--- config.mk ---
export PLATFORM = ihp-sg13g2
export DESIGN_NAME = mul_div
export DESIGN_NICKNAME = d
export VERILOG_FILES = /design/src/rtl/mul_div.sv
export SDC_FILE = /design/constraint.sdc
export NUM_CORES = 1
export LEC_CHECK = 0
export BUFFER_PORTS_ARGS = -buffer_cell sg13g2_buf_2
export CORE_ASPECT_RATIO = 1.4
export CORE_UTILIZATION = 40
export DETAILED_ROUTE_END_ITERATION = 10
export HOLD_SLACK_MARGIN = 0.02
export PLACE_DENSITY_LB_ADDON = 0.08
export SLEW_MARGIN = 10
export SYNTH_ARGS = -nofsm -noshare
export SYNTH_HDL_FRONTEND = slang
export SYNTH_SLANG_ARGS = --single-unit
export TNS_END_PERCENT = 5
--- constraint.sdc ---
create_clock -name clk -period 3.9 [get_ports clk]
set_clock_uncertainty 0.05 [all_clocks]
set_input_delay 0.585 -clock clk [delete_from_list [all_inputs] [get_ports clk]]
set_output_delay 0.585 -clock clk [all_outputs]
set_load 0.01 [all_outputs]
--- src/rtl/mul_div.sv ---
// mul_div: 32-bit iterative multiplier/divider.
// MULU/MULS use radix-2 shift-add and DIVU/DIVS use restoring shift-subtract,
// both on operand magnitudes. Signs are applied in a final fix-up step.
// An operation takes 34 cycles from the start cycle to the done pulse.
// A divide by zero finishes one cycle after the start cycle.

module mul_div (
   input  logic        clk,
   input  logic        reset,
   input  logic        start,
   input  logic        flush,
   input  logic [1:0]  op,
   input  logic [31:0] aRegister,
   input  logic [31:0] bRegister,
   output logic        busy,
   output logic        done,
   output logic [31:0] resultHi,
   output logic [31:0] resultLo,
   output logic        divByZero
);

   typedef enum logic [1:0] {
      IDLE = 2'd0,
      CALC = 2'd1,
      FIX  = 2'd2,
      DONE = 2'd3
   } state_t;

   state_t      r_state;
   logic [4:0]  r_count;
   logic        r_isDiv;
   logic        r_negLo;
   logic        r_negHi;
   logic [31:0] r_hi;
   logic [31:0] r_lo;
   logic [31:0] r_operB;
   logic        r_busy;
   logic        r_done;
   logic [31:0] r_resultHi;
   logic [31:0] r_resultLo;
   logic        r_divByZero;

   logic        w_isSigned;
   logic        w_isDiv;
   logic        w_signA;
   logic        w_signB;
   logic [31:0] w_magA;
   logic [31:0] w_magB;
   logic [32:0] w_mulSum;
   logic [32:0] w_divShift;
   logic        w_divGe;
   logic [31:0] w_divDiff;
   logic [31:0] w_nextHi;
   logic [31:0] w_nextLo;
   logic [63:0] w_prodNeg;
   logic [31:0] w_fixHi;
   logic [31:0] w_fixLo;

   // Operand decode at the start edge: signed ops work on magnitudes.
   // The magnitude of 0x80000000 is 0x80000000 as an unsigned value,
   // which keeps the most negative operand exact.
   always_comb begin
      w_isSigned = op[0];
      w_isDiv    = op[1];
      w_signA    = w_isSigned & aRegister[31];
      w_signB    = w_isSigned & bRegister[31];
      w_magA     = w_signA ? (32'd0 - aRegister) : aRegister;
      w_magB     = w_signB ? (32'd0 - bRegister) : bRegister;
   end

   // One iteration step. MUL keeps {hi,lo} as the partial product with the
   // multiplier shifting out of lo; DIV keeps the partial remainder in hi and
   // shifts dividend bits out of lo while quotient bits shift in.
   always_comb begin
      w_mulSum   = {1'b0, r_hi} + (r_lo[0] ? {1'b0, r_operB} : 33'd0);
      w_divShift = {r_hi, r_lo[31]};
      w_divGe    = (w_divShift >= {1'b0, r_operB});
      w_divDiff  = w_divShift[31:0] - r_operB;
      if (r_isDiv) begin
         w_nextHi = w_divGe ? w_divDiff : w_divShift[31:0];
         w_nextLo = {r_lo[30:0], w_divGe};
      end else begin
         w_nextHi = w_mulSum[32:1];
         w_nextLo = {w_mulSum[0], r_lo[31:1]};
      end
   end

   // Sign fix-up: full 64-bit negate for a product, independent 32-bit
   // negates of quotient and remainder for a divide.
   always_comb begin
      w_prodNeg = 64'd0 - {r_hi, r_lo};
      w_fixHi   = r_hi;
      w_fixLo   = r_lo;
      if (r_isDiv) begin
         if (r_negLo) w_fixLo = 32'd0 - r_lo;
         if (r_negHi) w_fixHi = 32'd0 - r_hi;
      end else if (r_negLo) begin
         w_fixHi = w_prodNeg[63:32];
         w_fixLo = w_prodNeg[31:0];
      end
   end

   // Control FSM and datapath registers; reset beats flush, flush beats start.
   always_ff @(posedge clk) begin
      if (reset) begin
         r_state     <= IDLE;
         r_count     <= 5'd0;
         r_isDiv     <= 1'b0;
         r_negLo     <= 1'b0;
         r_negHi     <= 1'b0;
         r_hi        <= 32'd0;
         r_lo        <= 32'd0;
         r_operB     <= 32'd0;
         r_busy      <= 1'b0;
         r_done      <= 1'b0;
         r_resultHi  <= 32'd0;
         r_resultLo  <= 32'd0;
         r_divByZero <= 1'b0;
      end else if (flush) begin
         r_state <= IDLE;
         r_busy  <= 1'b0;
         r_done  <= 1'b0;
      end else begin
         case (r_state)
            IDLE: begin
               r_done <= 1'b0;
               if (start) begin
                  r_isDiv <= w_isDiv;
                  if (w_isDiv && (bRegister == 32'd0)) begin
                     r_state     <= DONE;
                     r_busy      <= 1'b0;
                     r_done      <= 1'b1;
                     r_resultLo  <= 32'hFFFF_FFFF;
                     r_resultHi  <= aRegister;
                     r_divByZero <= 1'b1;
                  end else begin
                     r_state <= CALC;
                     r_busy  <= 1'b1;
                     r_count <= 5'd31;
                     r_hi    <= 32'd0;
                     if (w_isDiv) begin
                        r_lo    <= w_magA;
                        r_operB <= w_magB;
                        r_negLo <= w_signA ^ w_signB;
                        r_negHi <= w_signA;
                     end else begin
                        r_lo    <= w_magB;
                        r_operB <= w_magA;
                        r_negLo <= w_signA ^ w_signB;
                        r_negHi <= w_signA ^ w_signB;
                     end
                  end
               end
            end
            CALC: begin
               r_hi <= w_nextHi;
               r_lo <= w_nextLo;
               if (r_count == 5'd0) begin
                  r_state <= FIX;
               end else begin
                  r_count <= r_count - 5'd1;
               end
            end
            FIX: begin
               r_state     <= DONE;
               r_busy      <= 1'b0;
               r_done      <= 1'b1;
               r_resultHi  <= w_fixHi;
               r_resultLo  <= w_fixLo;
               r_divByZero <= 1'b0;
            end
            DONE: begin
               r_state <= IDLE;
               r_done  <= 1'b0;
            end
            default: begin
               r_state <= IDLE;
               r_busy  <= 1'b0;
               r_done  <= 1'b0;
            end
         endcase
      end
   end

   assign busy      = r_busy;
   assign done      = r_done;
   assign resultHi  = r_resultHi;
   assign resultLo  = r_resultLo;
   assign divByZero = r_divByZero;

endmodule

--- ihp-sg13g2_excerpts/config.mk ---
# From ihp-sg13g2/config.mk (excerpt)
# A value set with ?= is a default, which the design's own settings replace.
export DONT_USE_CELLS += \
sg13g2_lgcp_1 \
sg13g2_sighold \
sg13g2_slgcp_1 \
sg13g2_dfrbp_2
export IO_PLACER_V ?= Metal2
export IO_PLACER_H ?= Metal3
export CORE_MARGIN ?= 17.5
export PLACE_DENSITY ?= 0.65
export MIN_ROUTING_LAYER    ?= Metal2
export MAX_ROUTING_LAYER    ?= Metal5
--- ihp-sg13g2_excerpts/tech.lef ---
# From ihp-sg13g2/lef/sg13g2_tech.lef (excerpt)
LAYER Metal1
  TYPE ROUTING ;
  DIRECTION HORIZONTAL ;
  PITCH 0.42 ;
  WIDTH 0.16 ;
END Metal1
LAYER Metal2
  TYPE ROUTING ;
  DIRECTION VERTICAL ;
  PITCH 0.48 ;
  WIDTH 0.20 ;
END Metal2
LAYER Metal3
  TYPE ROUTING ;
  DIRECTION HORIZONTAL ;
  PITCH 0.42 ;
  WIDTH 0.20 ;
END Metal3
LAYER Metal4
  TYPE ROUTING ;
  DIRECTION VERTICAL ;
  PITCH 0.48 ;
  WIDTH 0.20 ;
END Metal4
LAYER Metal5
  TYPE ROUTING ;
  DIRECTION HORIZONTAL ;
  PITCH 0.42 ;
  WIDTH 0.20 ;
END Metal5
# From ihp-sg13g2/lef/sg13g2_stdcell.lef (excerpt)
SITE CoreSite
  CLASS CORE ;
  SIZE 0.48 BY 3.78 ;
END CoreSite
--- ihp-sg13g2_excerpts/setRC.tcl ---
# From ihp-sg13g2/setRC.tcl (excerpt)
# Resistance in kohm and capacitance in pF, per um of wire. Final timing uses extracted values instead.
set_layer_rc -layer Metal2 -resistance 2.53519E-03 -capacitance 1.69121E-04
set_layer_rc -layer Metal3 -resistance 1.54329E-03 -capacitance 1.82832E-04
set_layer_rc -layer Metal4 -resistance 6.31424E-04 -capacitance 1.66454E-04
set_layer_rc -layer Metal5 -resistance 6.84051E-04 -capacitance 8.57431E-05
set_wire_rc -signal -resistance 2.07259E-03 -capacitance 1.73072E-04
set_wire_rc -clock -resistance 2.48603E-03 -capacitance 1.44812E-04
--- ihp-sg13g2_excerpts/cells.lib ---
/* Parts of the Liberty data used for synthesis and timing (excerpt, values as in the source).
   Cells: for some kinds of gate, the type with the most instances after synthesis (run 1). It also
   covers part of the worst setup path after synthesis (run 1). Some of that path's arcs have their
   delay table, with only the index points near the path's slews and loads. Everything else is left
   out. */
/* ihp-sg13g2/lib/sg13g2_stdcell_typ_1p20V_25C.lib */
library (sg13g2_stdcell_typ_1p20V_25C) {
  delay_model : table_lookup;
  capacitive_load_unit (1,pf);
  leakage_power_unit : "1pW";
  time_unit : "1ns";
  voltage_unit : "1V";
  input_threshold_pct_fall : 50;
  input_threshold_pct_rise : 50;
  nom_temperature : 25;
  nom_voltage : 1.2;
  output_threshold_pct_fall : 50;
  output_threshold_pct_rise : 50;
  slew_lower_threshold_pct_fall : 20;
  slew_lower_threshold_pct_rise : 20;
  slew_upper_threshold_pct_fall : 80;
  slew_upper_threshold_pct_rise : 80;
  operating_conditions (sg13g2_stdcell_typ_1p20V_25C) {
    process : 1;
    temperature : 25;
    voltage : 1.2;
  }
  lu_table_template (TIMING_DELAY_7x7ds1) {
    variable_1 : input_net_transition;
    variable_2 : total_output_net_capacitance;
  }
  cell (sg13g2_a21oi_1) {
    area : 9.072;
    cell_leakage_power : 114.477;
    pin (Y) {
      direction : "output";
      function : "!((A1*A2)+B1)";
      max_capacitance : 0.3;
    }
    pin (A1) {
      direction : "input";
      capacitance : 0.00301392;
    }
    pin (A2) {
      direction : "input";
      capacitance : 0.00304949;
    }
    pin (B1) {
      direction : "input";
      capacitance : 0.00287829;
    }
  }
  cell (sg13g2_buf_1) {
    area : 7.2576;
    cell_leakage_power : 110.317;
    pin (X) {
      direction : "output";
      function : "A";
      max_capacitance : 0.3;
    }
    pin (A) {
      direction : "input";
      capacitance : 0.00226339;
    }
  }
  cell (sg13g2_buf_8) {
    area : 23.5872;
    pin (X) {
      direction : "output";
      function : "A";
      max_capacitance : 2.4;
      timing () {
        related_pin : "A";
        timing_sense : positive_unate;
        timing_type : combinational;
        cell_fall (TIMING_DELAY_7x7ds1) {
          index_1 ("0.0186, 0.0966");
          index_2 ("0.001, 0.1872");
          values ( \
            "0.0630408, 0.128584", \
            "0.100198, 0.166951" \
          );
        }
      }
    }
    pin (A) {
      direction : "input";
      capacitance : 0.00856578;
    }
  }
  cell (sg13g2_nand2_1) {
    area : 7.2576;
    cell_leakage_power : 81.2456;
    pin (Y) {
      direction : "output";
      function : "!(A*B)";
      max_capacitance : 0.3;
    }
    pin (A) {
      direction : "input";
      capacitance : 0.00288593;
    }
    pin (B) {
      direction : "input";
      capacitance : 0.00297812;
    }
  }
  cell (sg13g2_nand4_1) {
    area : 10.8864;
    pin (Y) {
      direction : "output";
      function : "!(A*B*C*D)";
      max_capacitance : 0.3;
      timing () {
        related_pin : "C";
        timing_sense : negative_unate;
        timing_type : combinational;
        cell_fall (TIMING_DELAY_7x7ds1) {
          index_1 ("0.0966, 0.174");
          index_2 ("0.001, 0.0234");
          values ( \
            "0.10484, 0.287102", \
            "0.122763, 0.31317" \
          );
        }
      }
    }
    pin (A) {
      direction : "input";
      capacitance : 0.00287103;
    }
    pin (B) {
      direction : "input";
      capacitance : 0.00301034;
    }
    pin (C) {
      direction : "input";
      capacitance : 0.00302907;
    }
    pin (D) {
      direction : "input";
      capacitance : 0.00299934;
    }
  }
  cell (sg13g2_nor2_1) {
    area : 7.2576;
    cell_leakage_power : 82.9235;
    pin (Y) {
      direction : "output";
      function : "!(A+B)";
      max_capacitance : 0.3;
    }
    pin (A) {
      direction : "input";
      capacitance : 0.00304068;
    }
    pin (B) {
      direction : "input";
      capacitance : 0.00291906;
    }
  }
  cell (sg13g2_nor3_2) {
    area : 16.3296;
    pin (Y) {
      direction : "output";
      function : "!(A+B+C)";
      max_capacitance : 0.6;
      timing () {
        related_pin : "C";
        timing_sense : negative_unate;
        timing_type : combinational;
        cell_rise (TIMING_DELAY_7x7ds1) {
          index_1 ("0.0186, 0.0966");
          index_2 ("0.001, 0.0468");
          values ( \
            "0.0462979, 0.253526", \
            "0.0695274, 0.282839" \
          );
        }
      }
    }
    pin (A) {
      direction : "input";
      capacitance : 0.00575969;
    }
    pin (B) {
      direction : "input";
      capacitance : 0.0057518;
    }
    pin (C) {
      direction : "input";
      capacitance : 0.00557185;
    }
  }
  cell (sg13g2_o21ai_1) {
    area : 9.072;
    cell_leakage_power : 126.64;
    pin (Y) {
      direction : "output";
      function : "!((A1+A2)*B1)";
      max_capacitance : 0.3;
    }
    pin (A1) {
      direction : "input";
      capacitance : 0.00337155;
    }
    pin (A2) {
      direction : "input";
      capacitance : 0.0033406;
    }
    pin (B1) {
      direction : "input";
      capacitance : 0.00320963;
    }
  }
  cell (sg13g2_or3_1) {
    area : 12.7008;
    pin (X) {
      direction : "output";
      function : "(A+B+C)";
      max_capacitance : 0.3;
      timing () {
        related_pin : "C";
        timing_sense : positive_unate;
        timing_type : combinational;
        cell_rise (TIMING_DELAY_7x7ds1) {
          index_1 ("0.0186, 0.0966, 0.174");
          index_2 ("0.001, 0.0234");
          values ( \
            "0.0563994, 0.122522", \
            "0.0926472, 0.159668", \
            "0.11542, 0.183625" \
          );
        }
      }
    }
    pin (A) {
      direction : "input";
      capacitance : 0.00259423;
    }
    pin (B) {
      direction : "input";
      capacitance : 0.00252763;
    }
    pin (C) {
      direction : "input";
      capacitance : 0.00240308;
    }
  }
}
* Yosys cells after proc, flatten, opt, wreduce, memory -nomap -nowiden
Index checks and enable logic that the tools add are counted.
** Cells by class
- Add/subtract/negate cells :: 8
- Magnitude comparators :: 1
- Eq/ne operators :: 8
- Muxes and demuxes :: 44
- Bitwise gates (word level) :: 5
- Reductions and logical operators :: 15
** Operator list (number)
- 32-bit two-way mux :: 22
- 32-bit one-hot mux with 2 select lines :: 4
- 1-bit by 32-bit subtractor with 32-bit output (first input constant) :: 4
- 1-bit by 64-bit subtractor with 64-bit output (first input constant) :: 1
- 32-bit by 32-bit adder with 33-bit output :: 1
- 33-bit by 32-bit >= comparator with 1-bit output :: 1
- 32-bit zero test :: 1
- 32-bit subtractor :: 1
- 5-bit two-way mux :: 3
- 4-bit AND reduction :: 3
- 2-bit != test (second input constant) :: 5
- 5-bit one-hot mux with 2 select lines :: 1
- 2-bit one-hot mux with 4 select lines :: 1
- 1-bit two-way mux :: 7
- 2-bit two-way mux :: 3
- 5-bit zero test :: 1
- 5-bit AND reduction :: 1
- 5-bit by 1-bit subtractor with 5-bit output (second input constant) :: 1
- 2-bit == test (second input constant) :: 2
- 1-bit one-hot mux with 2 select lines :: 2
- 2-bit AND reduction :: 2
- 2-bit nonzero test :: 2
- 1-bit one-hot mux with 3 select lines :: 1
- 3-bit AND reduction :: 1
- 8 further kinds :: 10
** Word-level totals
- Register bits after elaboration :: 173
- Output and inout bits :: 67
- Logic and storage cells :: 94

* Logic depth before layout (Yosys ltp)
Gate-level depths: netlist (run 1).
- Word-level depth :: 6
- Depth in mapped cells :: 19
- Depth with buffers taken out :: 13

* Worst setup path before layout (run 1)
Ideal clock, no wire load.
- Path type :: input to register
- Start :: input port bRegister[1]
- End :: register r_lo[31]
- Library setup time :: 0.138 ns
- Data arrival time :: 2.379 ns
- Setup slack :: 1.333 ns
- Stages :: 17
- Cell sequence :: buf_4 -> nor4_2 -> nand4_1 -> or2_1 -> buf_4 -> nor3_2 -> nand3b_1 -> buf_4 -> nor4_2 -> nand3b_1 -> a21oi_2 -> or3_1 -> buf_4 -> nor2_1 -> buf_8 -> buf_8 -> a221oi_1
** Between the ends
- Word-level cells in the longest chain between the ends :: 6
- Elaborated cells on any way between the ends :: 10
** RTL lines
- from (decl) :: line 14 : input logic [31:0] bRegister,
- 1-bit by 32-bit subtractor with 32-bit output :: line 68 : w_magB = w_signB ? (32'd0 - bRegister) : bRegister;
- 32-bit two-way mux :: line 68
- 32-bit two-way mux :: line 141 : if (w_isDiv) begin
- 32-bit two-way mux :: line 129 : if (w_isDiv && (bRegister == 32'd0)) begin
- 32-bit two-way mux :: line 127 : if (start) begin
- 32-bit one-hot mux with 2 select lines :: line 124 : case (r_state)
- to (signal assigned) :: line 142 : r_lo <= w_magA;
- to (signal assigned) :: line 147 : r_lo <= w_magB;
- to (signal assigned) :: line 157 : r_lo <= w_nextLo;
- to (decl) :: line 35 : logic [31:0] r_lo;
Parallel ways exist; a longest one is shown, timed or not. The select of a mux whose other input is x is not followed.
A chain may end at the register's enable or synchronous reset.

* Worst setup path in the final report (run 1)
- Start :: register r_hi[0]
- End :: register r_hi[28]
** Between the ends
- Word-level cells in the longest chain between the ends :: 4
- Elaborated cells on any way between the ends :: 6
** RTL lines
- from (decl) :: line 34 : logic [31:0] r_hi;
- from (signal assigned) :: line 156 : r_hi <= w_nextHi;
- 32-bit subtractor / 33-bit by 32-bit >= comparator with 1-bit output (equally long branches) :: line 78, 77
- 32-bit two-way mux :: line 80 : w_nextHi = w_divGe ? w_divDiff : w_divShift[31:0];
- 32-bit two-way mux (*) :: line 79 : if (r_isDiv) begin
- 32-bit one-hot mux with 2 select lines (*) :: line 124
Every way passes the cells marked *; elsewhere a longest branch is shown, timed or not.

* Cells and area after synthesis (run 1), for the excerpt's cell types
** Instances and area
- nand2_1 :: number 275, total area 1995.8 um^2
- nor2_1 :: number 266, total area 1930.5 um^2
- o21ai_1 :: number 258, total area 2340.6 um^2
- a21oi_1 :: number 232, total area 2104.7 um^2
- buf_1 :: number 192, total area 1393.5 um^2
- buf_8 :: number 34, total area 802.0 um^2
- or3_1 :: number 20, total area 254.0 um^2
- nand4_1 :: number 10, total area 108.9 um^2
- nor3_2 :: number 3, total area 49.0 um^2
- types not in the excerpt (31) :: number 1153, total area 20020.0 um^2
- total :: number 2443, total area 30998.9 um^2

* Worst setup path after synthesis (run 1), arc by arc
Ideal clock, no wire load.
** Start of the path
- Path type :: input to register
- Input arrival :: 0.5850 ns
** Arcs
- buf_4 :: arc A to X, edge in and out fall to fall, slew at the input 0.0000 ns, load capacitance 0.0178 pF, cell delay 0.0652 ns, arrival at the output 0.6502 ns
- nor4_2 :: arc A to Y, edge in and out fall to rise, slew at the input 0.0280 ns, load capacitance 0.0087 pF, cell delay 0.1608 ns, arrival at the output 0.8109 ns
- nand4_1 :: arc C to Y, edge in and out rise to fall, slew at the input 0.1351 ns, load capacitance 0.0051 pF, cell delay 0.1478 ns, arrival at the output 0.9587 ns
- or2_1 :: arc B to X, edge in and out fall to fall, slew at the input 0.1015 ns, load capacitance 0.0036 pF, cell delay 0.1269 ns, arrival at the output 1.0856 ns
- buf_4 :: arc A to X, edge in and out fall to fall, slew at the input 0.0312 ns, load capacitance 0.0114 pF, cell delay 0.0757 ns, arrival at the output 1.1612 ns
- nor3_2 :: arc C to Y, edge in and out fall to rise, slew at the input 0.0244 ns, load capacitance 0.0122 pF, cell delay 0.0987 ns, arrival at the output 1.2599 ns
- nand3b_1 :: arc B to Y, edge in and out rise to fall, slew at the input 0.1119 ns, load capacitance 0.0036 pF, cell delay 0.1012 ns, arrival at the output 1.3611 ns
- buf_4 :: arc A to X, edge in and out fall to fall, slew at the input 0.0665 ns, load capacitance 0.0201 pF, cell delay 0.0987 ns, arrival at the output 1.4598 ns
- nor4_2 :: arc C to Y, edge in and out fall to rise, slew at the input 0.0318 ns, load capacitance 0.0066 pF, cell delay 0.1292 ns, arrival at the output 1.5890 ns
- nand3b_1 :: arc B to Y, edge in and out rise to fall, slew at the input 0.1194 ns, load capacitance 0.0144 pF, cell delay 0.1752 ns, arrival at the output 1.7642 ns
- a21oi_2 :: arc A2 to Y, edge in and out fall to rise, slew at the input 0.1499 ns, load capacitance 0.0082 pF, cell delay 0.1130 ns, arrival at the output 1.8773 ns
- or3_1 :: arc C to X, edge in and out rise to rise, slew at the input 0.0719 ns, load capacitance 0.0039 pF, cell delay 0.0897 ns, arrival at the output 1.9670 ns
- buf_4 :: arc A to X, edge in and out rise to rise, slew at the input 0.0295 ns, load capacitance 0.0147 pF, cell delay 0.0879 ns, arrival at the output 2.0549 ns
- nor2_1 :: arc A to Y, edge in and out rise to fall, slew at the input 0.0326 ns, load capacitance 0.0084 pF, cell delay 0.0481 ns, arrival at the output 2.1030 ns
- buf_8 :: arc A to X, edge in and out fall to fall, slew at the input 0.0424 ns, load capacitance 0.0318 pF, cell delay 0.0853 ns, arrival at the output 2.1883 ns
- buf_8 :: arc A to X, edge in and out fall to fall, slew at the input 0.0282 ns, load capacitance 0.0288 pF, cell delay 0.0774 ns, arrival at the output 2.2657 ns
- a221oi_1 :: arc A1 to Y, edge in and out fall to rise, slew at the input 0.0266 ns, load capacitance 0.0014 pF, cell delay 0.1134 ns, arrival at the output 2.3790 ns
** At the end point
- Data arrival time :: 2.3790 ns
- Data required time :: 3.7116 ns
- Setup slack :: 1.3326 ns

==> results by group, run 1 <==
Run status
  • Status: finished with violations
  • Failing checks: max-fanout violations

Setup path
  • Crit path DAT: 3170 ps
  • Critical path's most frequent cell: a221oi_1
  • Startpoint types: flip-flop
  • Worst path max stage delay: 340 ps
  • CP Cell Sequence: buf_1 > nand2b_2 > a21oi_2 > a221oi_1 > buf_1 > or4_1 > a221oi_1 > nand3_1 > a21oi_2 > a21o_2 > nand3_1 > a221oi_1 > xnor2_1 > a221oi_1 > a221oi_1
  • Worst Path Required: 4010 ps
  • Worst r2r src: r_hi[0]
  • Critical path type: reg2reg
  • CP max stage cell: a221oi_1
  • Crit end category: flip-flop
  • Crit-path max FO: 7
  • CP startpoint: r_hi[0]

Clock tree
  • Skew-Pair Late Insertion Delay: 300 ps
  • H-tree depth: 5
  • CTS Buf Count: 49
  • Clock buffer depth: 3
  • Setup Fix Bufs, Post-CTS: 0
  • Clk slew on worst S/H paths: 20 ps
  • Resize count post-CTS: 0
  • CTS Hold Bufs: 0
  • TritonCTS clock tree: built
  • CTS Sinks: 173
  • Root Buffer: buf_16

Yosys
  • Syn. warnings: 1
  • Mux share of post-synthesis cell area: 3.39%
  • Ys flop type: dfrbpq_1
  • Register bit count reported by yosys: 173
  • Area leader, netlist: dfrbpq_1
  • Area contributors post-synth: dfrbpq_1 (27%), xnor2_1 (8.0%), o21ai_1 (7.6%)
  • Sequential share of the synthesized area: 27.3%
  • Post-Syn Instances: 2443
  • Post-synthesis simple-gate area fraction: 25.7%
  • Syn avg cell area: 12.7 um2
  • Yosys cell types: 40
  • Compound-gate portion of the synthesized area: 19.9%
  • Synthesized area: 31000 um2
  • Commonest cells post-synth: nand2_1 (275), nor2_1 (266), o21ai_1 (258), a21oi_1 (232), buf_1 (192)
  • Main combinational cell family by area after synthesis: simple AND/OR/NAND/NOR gates
  • Post-synth top area share: 27.3%
  • Count leader, synth: nand2_1
  • Post-synthesis xor/xnor area fraction: 11.5%

Global routing
  • Metal4 Use GR: 0.199%
  • First-pass GRT wire length: 121 mm
  • Gr usage total: 10.7%
  • GR Metal3 Demand/Resource: 16.7%
  • Metal2 Use GR: 26.9%
  • Layer with the highest usage: Metal2
  • Initial antenna violation count: 0
  • Remaining global-route overflow: 0
  • Vias in the first global route: 16900
  • Largest net degree at the start of global routing: 17

Timing
  • Max Fclk: 327 MHz
  • Max-slew headroom: 80.4%
  • Setup TNS: 0 ps
  • Slew @ Worst Pin: 491 ps
  • Minimum clock period: 3060 ps
  • Setup-failing EPs final: 0
  • Max-fanout violation count: 1
  • Fin Hold WS: 239 ps
  • RSZ-0062 raised after global routing: no
  • Final period utilization: 78.5%
  • Fin. max-slew vios: 0
  • Endpoints failing hold: 0

Place
  • Routability congestion estimate: 0.531
  • Placed Instances: 2676
  • DP HPWL: 66.4 mm
  • IO buf count: 136

Drt
  • Vias/cell: 6.24
  • Final ANT Viol Nets: 0
  • Avg WL per Cell: 29.6 um
  • Metal4 WL post-DR: 3.13 mm
  • Via count: 17100
  • 1st-iter DRT viols: 1038
  • Wire length on Metal2: 42.6 mm
  • Final WL: 80.9 mm
  • Post-route DRC: 0
  • WL Metal3: 35.2 mm
  • Pre-antenna DRT Iters: 7

Power and ir drop
  • Max rail drop VDD: 2.71 mV
  • P_leak: 2.75 uW
  • PwrDens: 174 nW/um2

Layout
  • Fill cells: 4907
  • Layout net count: 2797
  • Diode count: 0
  • Layout cell share with drive strength beyond 1: 7.93%
  • Syn-to-layout area delta: 10.5%
  • Fin cells: 2738

Die
  • Initial Util: 40.6%
  • Die area: 98500 um2
  • IO Pins: 137
  • Placement row count: 86
  • Die Ht: 364 um
  • DIE WIDTH: 270 um
  • Tap cells: 0
  • Core ar.: 76300 um2

Min path
  • HP Class: reg2reg
  • HP Start: r_operB[2]

Job
  • Max_cap viols: 0
worst max-delay path: cells and delay by family, from the launching register on:
family / cells / cell delay (ps)
buffers and inverters: 2 / 320
DFF: 1 / 250
AOI/OAI and AO/OA: 8 / 1480
and+or+nand+nor: 4 / 640
xor gates and xnor gates: 1 / 180
power by group:
group | switching (uW) | internal (uW)
combinational | 498 | 313
sequential | 58.6 | 2480
clock | 762 | 1830
total | 1320 | 4630
flip-flops by register name (all words and copies together), names as in the netlist:
| signal | flops |
|---|---|
| r_hi | 32 |
| r_isDiv | 1 |
| r_lo | 32 |
| r_count | 5 |
| divByZero | 1 |
| resultLo | 32 |
| r_negHi | 1 |
| done | 1 |
| resultHi | 32 |
| r_operB | 32 |
| r_state | 2 |
| busy | 1 |
| r_negLo | 1 |
routing by layer:
| layer | part of all wire, % | vias up |
|---|---|---|
| Metal2 | 53 | 7947 |
| Metal3 | 43 | 442 |
| Metal1 | - | 8703 |
| Metal5 | 0.059 | - |
| Metal4 | 3.9 | 6 |
area by class of cell:
cell class | instances | area, um2 | share of cell area [%]
clock buffer | 49 | 2220 | 6.49
clock inverter | 13 | 70.8 | 0.207
inverter | 98 | 535 | 1.56
multi-input combinational | 1859 | 18700 | 54.7
sequential | 173 | 8480 | 24.7
tie | 173 | 1260 | 3.66
timing repair buffer | 373 | 2960 | 8.65
final timing paths:
check | end | slack (ps) | depth (start not counted)
worst min register to register | r_operB[2] | 240 | 2
worst min-delay path | r_operB[2] | 240 | 2
worst max register to register | r_hi[28] | 840 | 15
worst max-delay path | r_hi[28] | 840 | 15
cell usage in the layout (no fill, tap or decap), types with 50 or more instances in the layout:
cell type	instances
nand2_1	275
nor2_1	266
o21ai_1	258
buf_1	234
a21oi_1	232
dfrbpq_1	173
tiehi	173
xnor2_1	170
buf_2	138
inv_1	110
nor3_1	80
xor2_1	75
a221oi_1	61
mux2_1	58
a22oi_1	50
per-stage QoR:
stage / total power [uW] / instance area [um2] / setup WS, ps / util (%)
floorplan: 3180 / 32200 / 1330 / -
global placement: 3360 / 32000 / 759 / 41.9
detailed placement: 3360 / 32000 / 668 / 41.9
CTS: 5970 / 34300 / 793 / 44.9
global route: 6150 / 34300 / 552 / 44.9
finish: 5950 / 34300 / 839 / 44.9
cells by family after synthesis:
family | after synthesis
mux | 58
flops | 173
buf+inv | 410
compound gates | 624
other cells | 1
xor+xnor | 245
simple gates | 932
(Power assumes the default switching activity.)
==> run 2: changes to the inputs <==
==> constraint.sdc (replaced) <==
create_clock -name clk -period 3.2 [get_ports clk]
set_clock_uncertainty 0.05 [all_clocks]
set_input_delay 0.48 -clock clk [delete_from_list [all_inputs] [get_ports clk]]
set_output_delay 0.48 -clock clk [all_outputs]
set_load 0.01 [all_outputs]
==> run 2 against run 1 <==
  * The run still ends with max-fanout violations unresolved
  * Routed wire length is 0.67% higher
  * Global-route usage hardly changed
  * Flip-flop and latch count unchanged
  * Clock power rose by 22%
==> results by group, run 2 (synthesis results as in run 1) <==
Drt
  • Max layer used: Metal4
  • WL Metal3: 35.3 mm
  • Metal4 WL post-DR: 3.36 mm
  • Via count: 17100
  • Avg WL per Cell: 29.4 um
  • Wire length on Metal2: 42.8 mm
  • Pre-antenna DRT Iters: 5
  • Final ANT Viol Nets: 0
  • 1st-iter DRT viols: 1036
  • Vias/cell: 6.16
  • Post-route DRC: 0
  • Final WL: 81.5 mm

Clock tree
  • CTS Hold Bufs: 0
  • Clk slew on worst S/H paths: 20 ps
  • CTS Sinks: 173
  • Skew-Pair Late Insertion Delay: 300 ps
  • Root Buffer: buf_16
  • CTS Buf Count: 49
  • H-tree depth: 5
  • Resize count post-CTS: 0
  • Setup Fix Bufs, Post-CTS: 0
  • TritonCTS clock tree: built
  • Clock buffer depth: 3

Die
  • IO Pins: 137
  • Tap cells: 0
  • Initial Util: 40.6%
  • Die area: 98500 um2
  • Placement row count: 86
  • Core ar.: 76300 um2
  • Die Ht: 364 um
  • DIE WIDTH: 270 um

Timing
  • Minimum clock period: 2860 ps
  • Slew @ Worst Pin: 584 ps
  • Final period utilization: 89.2%
  • RSZ-0062 raised after global routing: no
  • Max Fclk: 350 MHz
  • Max-slew headroom: 76.7%
  • Max-fanout violation count: 1
  • Fin. max-slew vios: 0
  • Endpoints failing hold: 0
  • Setup TNS: 0 ps
  • Setup-failing EPs final: 0
  • Final setup margin: 345 ps

Place
  • IO buf count: 136
  • Place WS: 159 ps
  • Routability congestion estimate: 0.534
  • DP HPWL: 67.1 mm

Setup path
  • Crit end category: flip-flop
  • Worst Path Required: 3310 ps
  • Startpoint types: flip-flop
  • Crit path DAT: 2960 ps
  • CP startpoint: r_lo[0]
  • Crit-path max FO: 8
  • Critical path type: reg2reg
  • Worst r2r src: r_lo[0]

Layout
  • Layout cell share with drive strength beyond 1: 8.52%
  • Fill cells: 4953
  • Diode count: 0
  • Commonest non-fill, non-tap cell in the layout: nand2_1
  • Most frequent cells in the layout: nand2_1 (275), nor2_1 (266), o21ai_1 (258)
  • Layout net count: 2829
  • Syn-to-layout area delta: 11.6%
  • Final core utilization: 45.4%

Global routing
  • Remaining global-route overflow: 0
  • Vias in the first global route: 16900
  • First-pass GRT wire length: 122 mm
  • Initial antenna violation count: 0
  • Gr usage total: 10.7%
  • Largest net degree at the start of global routing: 17

Run status
  • Status: finished with violations
  • Failing checks: max-fanout violations

Power and ir drop
  • Max rail drop VDD: 4.22 mV
  • Total power: 7270 uW
  • PwrDens: 210 nW/um2
  • P_leak: 2.72 uW

Min path
  • HP Start: r_operB[21]
  • HP Class: reg2reg

Job
  • Max_cap viols: 0
[run 2: cell types whose count changed in the layout (fill, tap and decap cells not counted)]
cell   delta
buf_8     +3
buf_1    +13
buf_2    +11
buf_4     +5
[run 2: path summary, 6_finish.rpt]
check	endpoint	slack, ps	cells after the start
setup / recovery	resultHi[3]	340	14
hold / removal	r_operB[21]	250	2
setup reg to reg	resultHi[3]	340	14
hold reg to reg	r_operB[21]	250	2
[run 2: cell type report]
cell class / instances / area (um2) / share of cell area, %
multi-input cells: 1859 / 18700 / 54.2
repair buffers: 405 / 3300 / 9.54
flip-flops and latches: 173 / 8480 / 24.5
inverters: 98 / 535 / 1.55
clock inverters: 13 / 70.8 / 0.204
tie cells: 173 / 1260 / 3.63
clock buffers: 49 / 2220 / 6.42
[run 2: power breakdown]
| group | total (uW) | switching (uW) | internal (uW) |
|---|---|---|---|
| Combinational | 1010 | 613 | 395 |
| Clock | 3170 | 932 | 2230 |
| Sequential | 3100 | 70.2 | 3030 |
[run 2: routing by layer]
layer,track usage [%],up-vias
Metal2,27.1,7837
Metal5,0,-
Metal3,16.8,447
Metal1,-,8769
Metal4,0.0910,0
[run 2: critical path, stage by stage (launching register included)]
cell	delay [ps]
dfrbpq_1	270
nor4_2	270
and4_1	250
and4_1	260
nand3_1	240
nor4_2	280
nand2_1	100
nand2_1	150
buf_1	210
buf_1	180
o21ai_1	90
xnor2_1	110
o21ai_1	100
nor2_1	50
nor3_1	100
[run 2: through the flow]
stage	cell area, um2	hold slack (ps)	std cells
floorplan	32200	228	2615
global placement	32300	241	2708
detailed placement	32300	246	2708
CTS	34600	254	2770
global route	34600	269	2770
finish	34600	250	2770
==> run 3: changes to the inputs <==
--- a/config.mk
+++ b/config.mk
@@ -10,7 +10,6 @@
 export CORE_UTILIZATION = 40
 export DETAILED_ROUTE_END_ITERATION = 10
 export HOLD_SLACK_MARGIN = 0.02
-export PLACE_DENSITY_LB_ADDON = 0.08
 export SLEW_MARGIN = 10
 export SYNTH_ARGS = -nofsm -noshare
 export SYNTH_HDL_FRONTEND = slang
==> run 3 against run 2 <==
  * The run still ends with max-fanout violations unresolved
  * Fmax shrank 3.7%
  * Routed wire length decreased by 4.9%
  * Register-to-register slack worse by 110 ps
  * Non-clock buffer count fell by 6
  * Combinational power barely moved
  * Setup slack got worse by 110 ps
  * Global-route usage is 0.57 points lower
  * Critical path depth is 1 higher
  * Via count is 3.2% higher
  * Clock power decreased by 1%
  * Sequential share of layout area about the same
  * First-iteration DRC count increased by 32%
==> results by group, run 3 (synthesis results as in run 1) <==
Clock tree
  • Skew-Pair Late Insertion Delay: 300 ps
  • Clk slew on worst S/H paths: 20 ps
  • CTS Sinks: 173
  • Root Buffer: buf_16
  • CTS Hold Bufs: 0
  • Resize count post-CTS: 0
  • Clock buffer depth: 3
  • Setup Fix Bufs, Post-CTS: 0
  • TritonCTS clock tree: built
  • CTS Buf Count: 49
  • H-tree depth: 5

Drt
  • Via count: 17600
  • Final ANT Viol Nets: 0
  • Vias/cell: 6.36
  • Metal4 WL post-DR: 5.40 mm
  • 1st-iter DRT viols: 1363
  • Post-route DRC: 0
  • Wire length on Metal2: 41.0 mm
  • Pre-antenna DRT Iters: 5
  • Final WL: 77.5 mm
  • Avg WL per Cell: 28.0 um
  • WL Metal3: 31.1 mm

Setup path
  • Crit-path max FO: 8
  • Crit path to: r_hi[29]
  • Worst Path Required: 3330 ps
  • R2r endpoint: r_hi[29]
  • Crit path DAT: 3100 ps
  • Reg2Reg Depth: 15
  • Crit end category: flip-flop
  • Worst r2r src: r_lo[0]
  • CP startpoint: r_lo[0]
  • Critical path type: reg2reg
  • Startpoint types: flip-flop
  • Internal reg-to-reg setup slack: 230 ps

Timing
  • Slew @ Worst Pin: 497 ps
  • Setup TNS: 0 ps
  • Max-slew headroom: 80.2%
  • Endpoints failing hold: 0
  • RSZ-0062 raised after global routing: no
  • Final period utilization: 92.7%
  • Max-fanout violation count: 1
  • Minimum clock period: 2970 ps
  • Fin. max-slew vios: 0
  • Setup-failing EPs final: 0
  • Fin Hold WS: 251 ps
  • Max Fclk: 337 MHz

Die
  • Tap cells: 0
  • Initial Util: 40.6%
  • Die Ht: 364 um
  • DIE WIDTH: 270 um
  • Die area: 98500 um2
  • IO Pins: 137
  • Core ar.: 76300 um2
  • Placement row count: 86

Layout
  • Syn-to-layout area delta: 11.6%
  • Register area: 8480 um2
  • Most frequent cells in the layout: nand2_1 (275), nor2_1 (266), o21ai_1 (258)
  • Final instance area: 34600 um2
  • Multi-input gate area: 18700 um2
  • Layout net count: 2823
  • Layout cell share with drive strength beyond 1: 8.50%
  • Commonest non-fill, non-tap cell in the layout: nand2_1
  • Diode count: 0
  • Fill cells: 4798

Power and ir drop
  • P_leak: 2.76 uW
  • Total power: 7230 uW
  • Max rail drop VDD: 3.91 mV
  • PwrDens: 209 nW/um2

Global routing
  • Largest net degree at the start of global routing: 17
  • Vias in the first global route: 16900
  • Remaining global-route overflow: 0
  • Gr usage total: 10.2%
  • Initial antenna violation count: 0
  • First-pass GRT wire length: 118 mm

Run status
  • Failing checks: max-fanout violations
  • Status: finished with violations

Min path
  • HP Class: reg2reg
  • HP Start: r_operB[21]

Place
  • Post-place instance area: 32300 um2
  • DP HPWL: 63.2 mm
  • Routability congestion estimate: 0.538
  • IO buf count: 136

Job
  • Max_cap viols: 0
-- run 3: cell types whose count changed in the layout (fill, tap and decap cells not counted), sizes merged --
cell,change
buf,-6
-- run 3: through the flow --
step	util, %	cells	setup slack, ps
CTS	45.3	2764	271
floorplan	-	2615	738
finish	45.3	2764	235
detailed placement	42.3	2702	129
global route	45.3	2764	68.4
global placement	42.3	2702	262
-- run 3: routing by layer --
layer / up-vias / part of all wire, % / GRT usage, %
Metal1: 8755 / - / -
Metal2: 8068 / 53 / 26.9
Metal3: 763 / 40 / 14.5
Metal4: 5 / 7.0 / 0.672
Metal5: - / 0.039 / 0
-- run 3: critical path, stage by stage, from the launching register on --
cell and delay (ps):
dfrbpq_1 330, buf_1 230, nand2_1 140, xnor2_1 150, and4_1 120, or3_1 180, a221oi_1 160, buf_1 200
o21ai_1 120, a21o_1 180, a221oi_1 230, a221oi_1 100, nand3b_1 210, xnor2_1 140, mux2_1 180, a21o_1 120
-- run 3: where the power goes --
part	switching, uW	total, uW	internal, uW
registers	70.5	3100	3030
logic	607	1010	398
clock network	895	3130	2230
-- run 3: area by class of cell --
| type | instances | area share [%] |
|---|---|---|
| clock buffer | 49 | 6.43 |
| timing repair buffer | 399 | 9.49 |
| clock inverter | 13 | 0.205 |
| sequential | 173 | 24.5 |
| inverter | 98 | 1.55 |
| tie | 173 | 3.63 |
| multi-input combinational | 1859 | 54.2 |
-- run 3: worst min path at each step --
stage / end / slack (ps) / depth (start not counted)
2_1_floorplan: r_count[3] / 230 / 2
3_3_place_gp: r_count[3] / 240 / 2
3_5_place_dp: resultHi[1] / 250 / 2
4_1_cts: resultHi[1] / 250 / 2
5_1_grt: divByZero / 270 / 2
6_report: r_operB[21] / 250 / 2
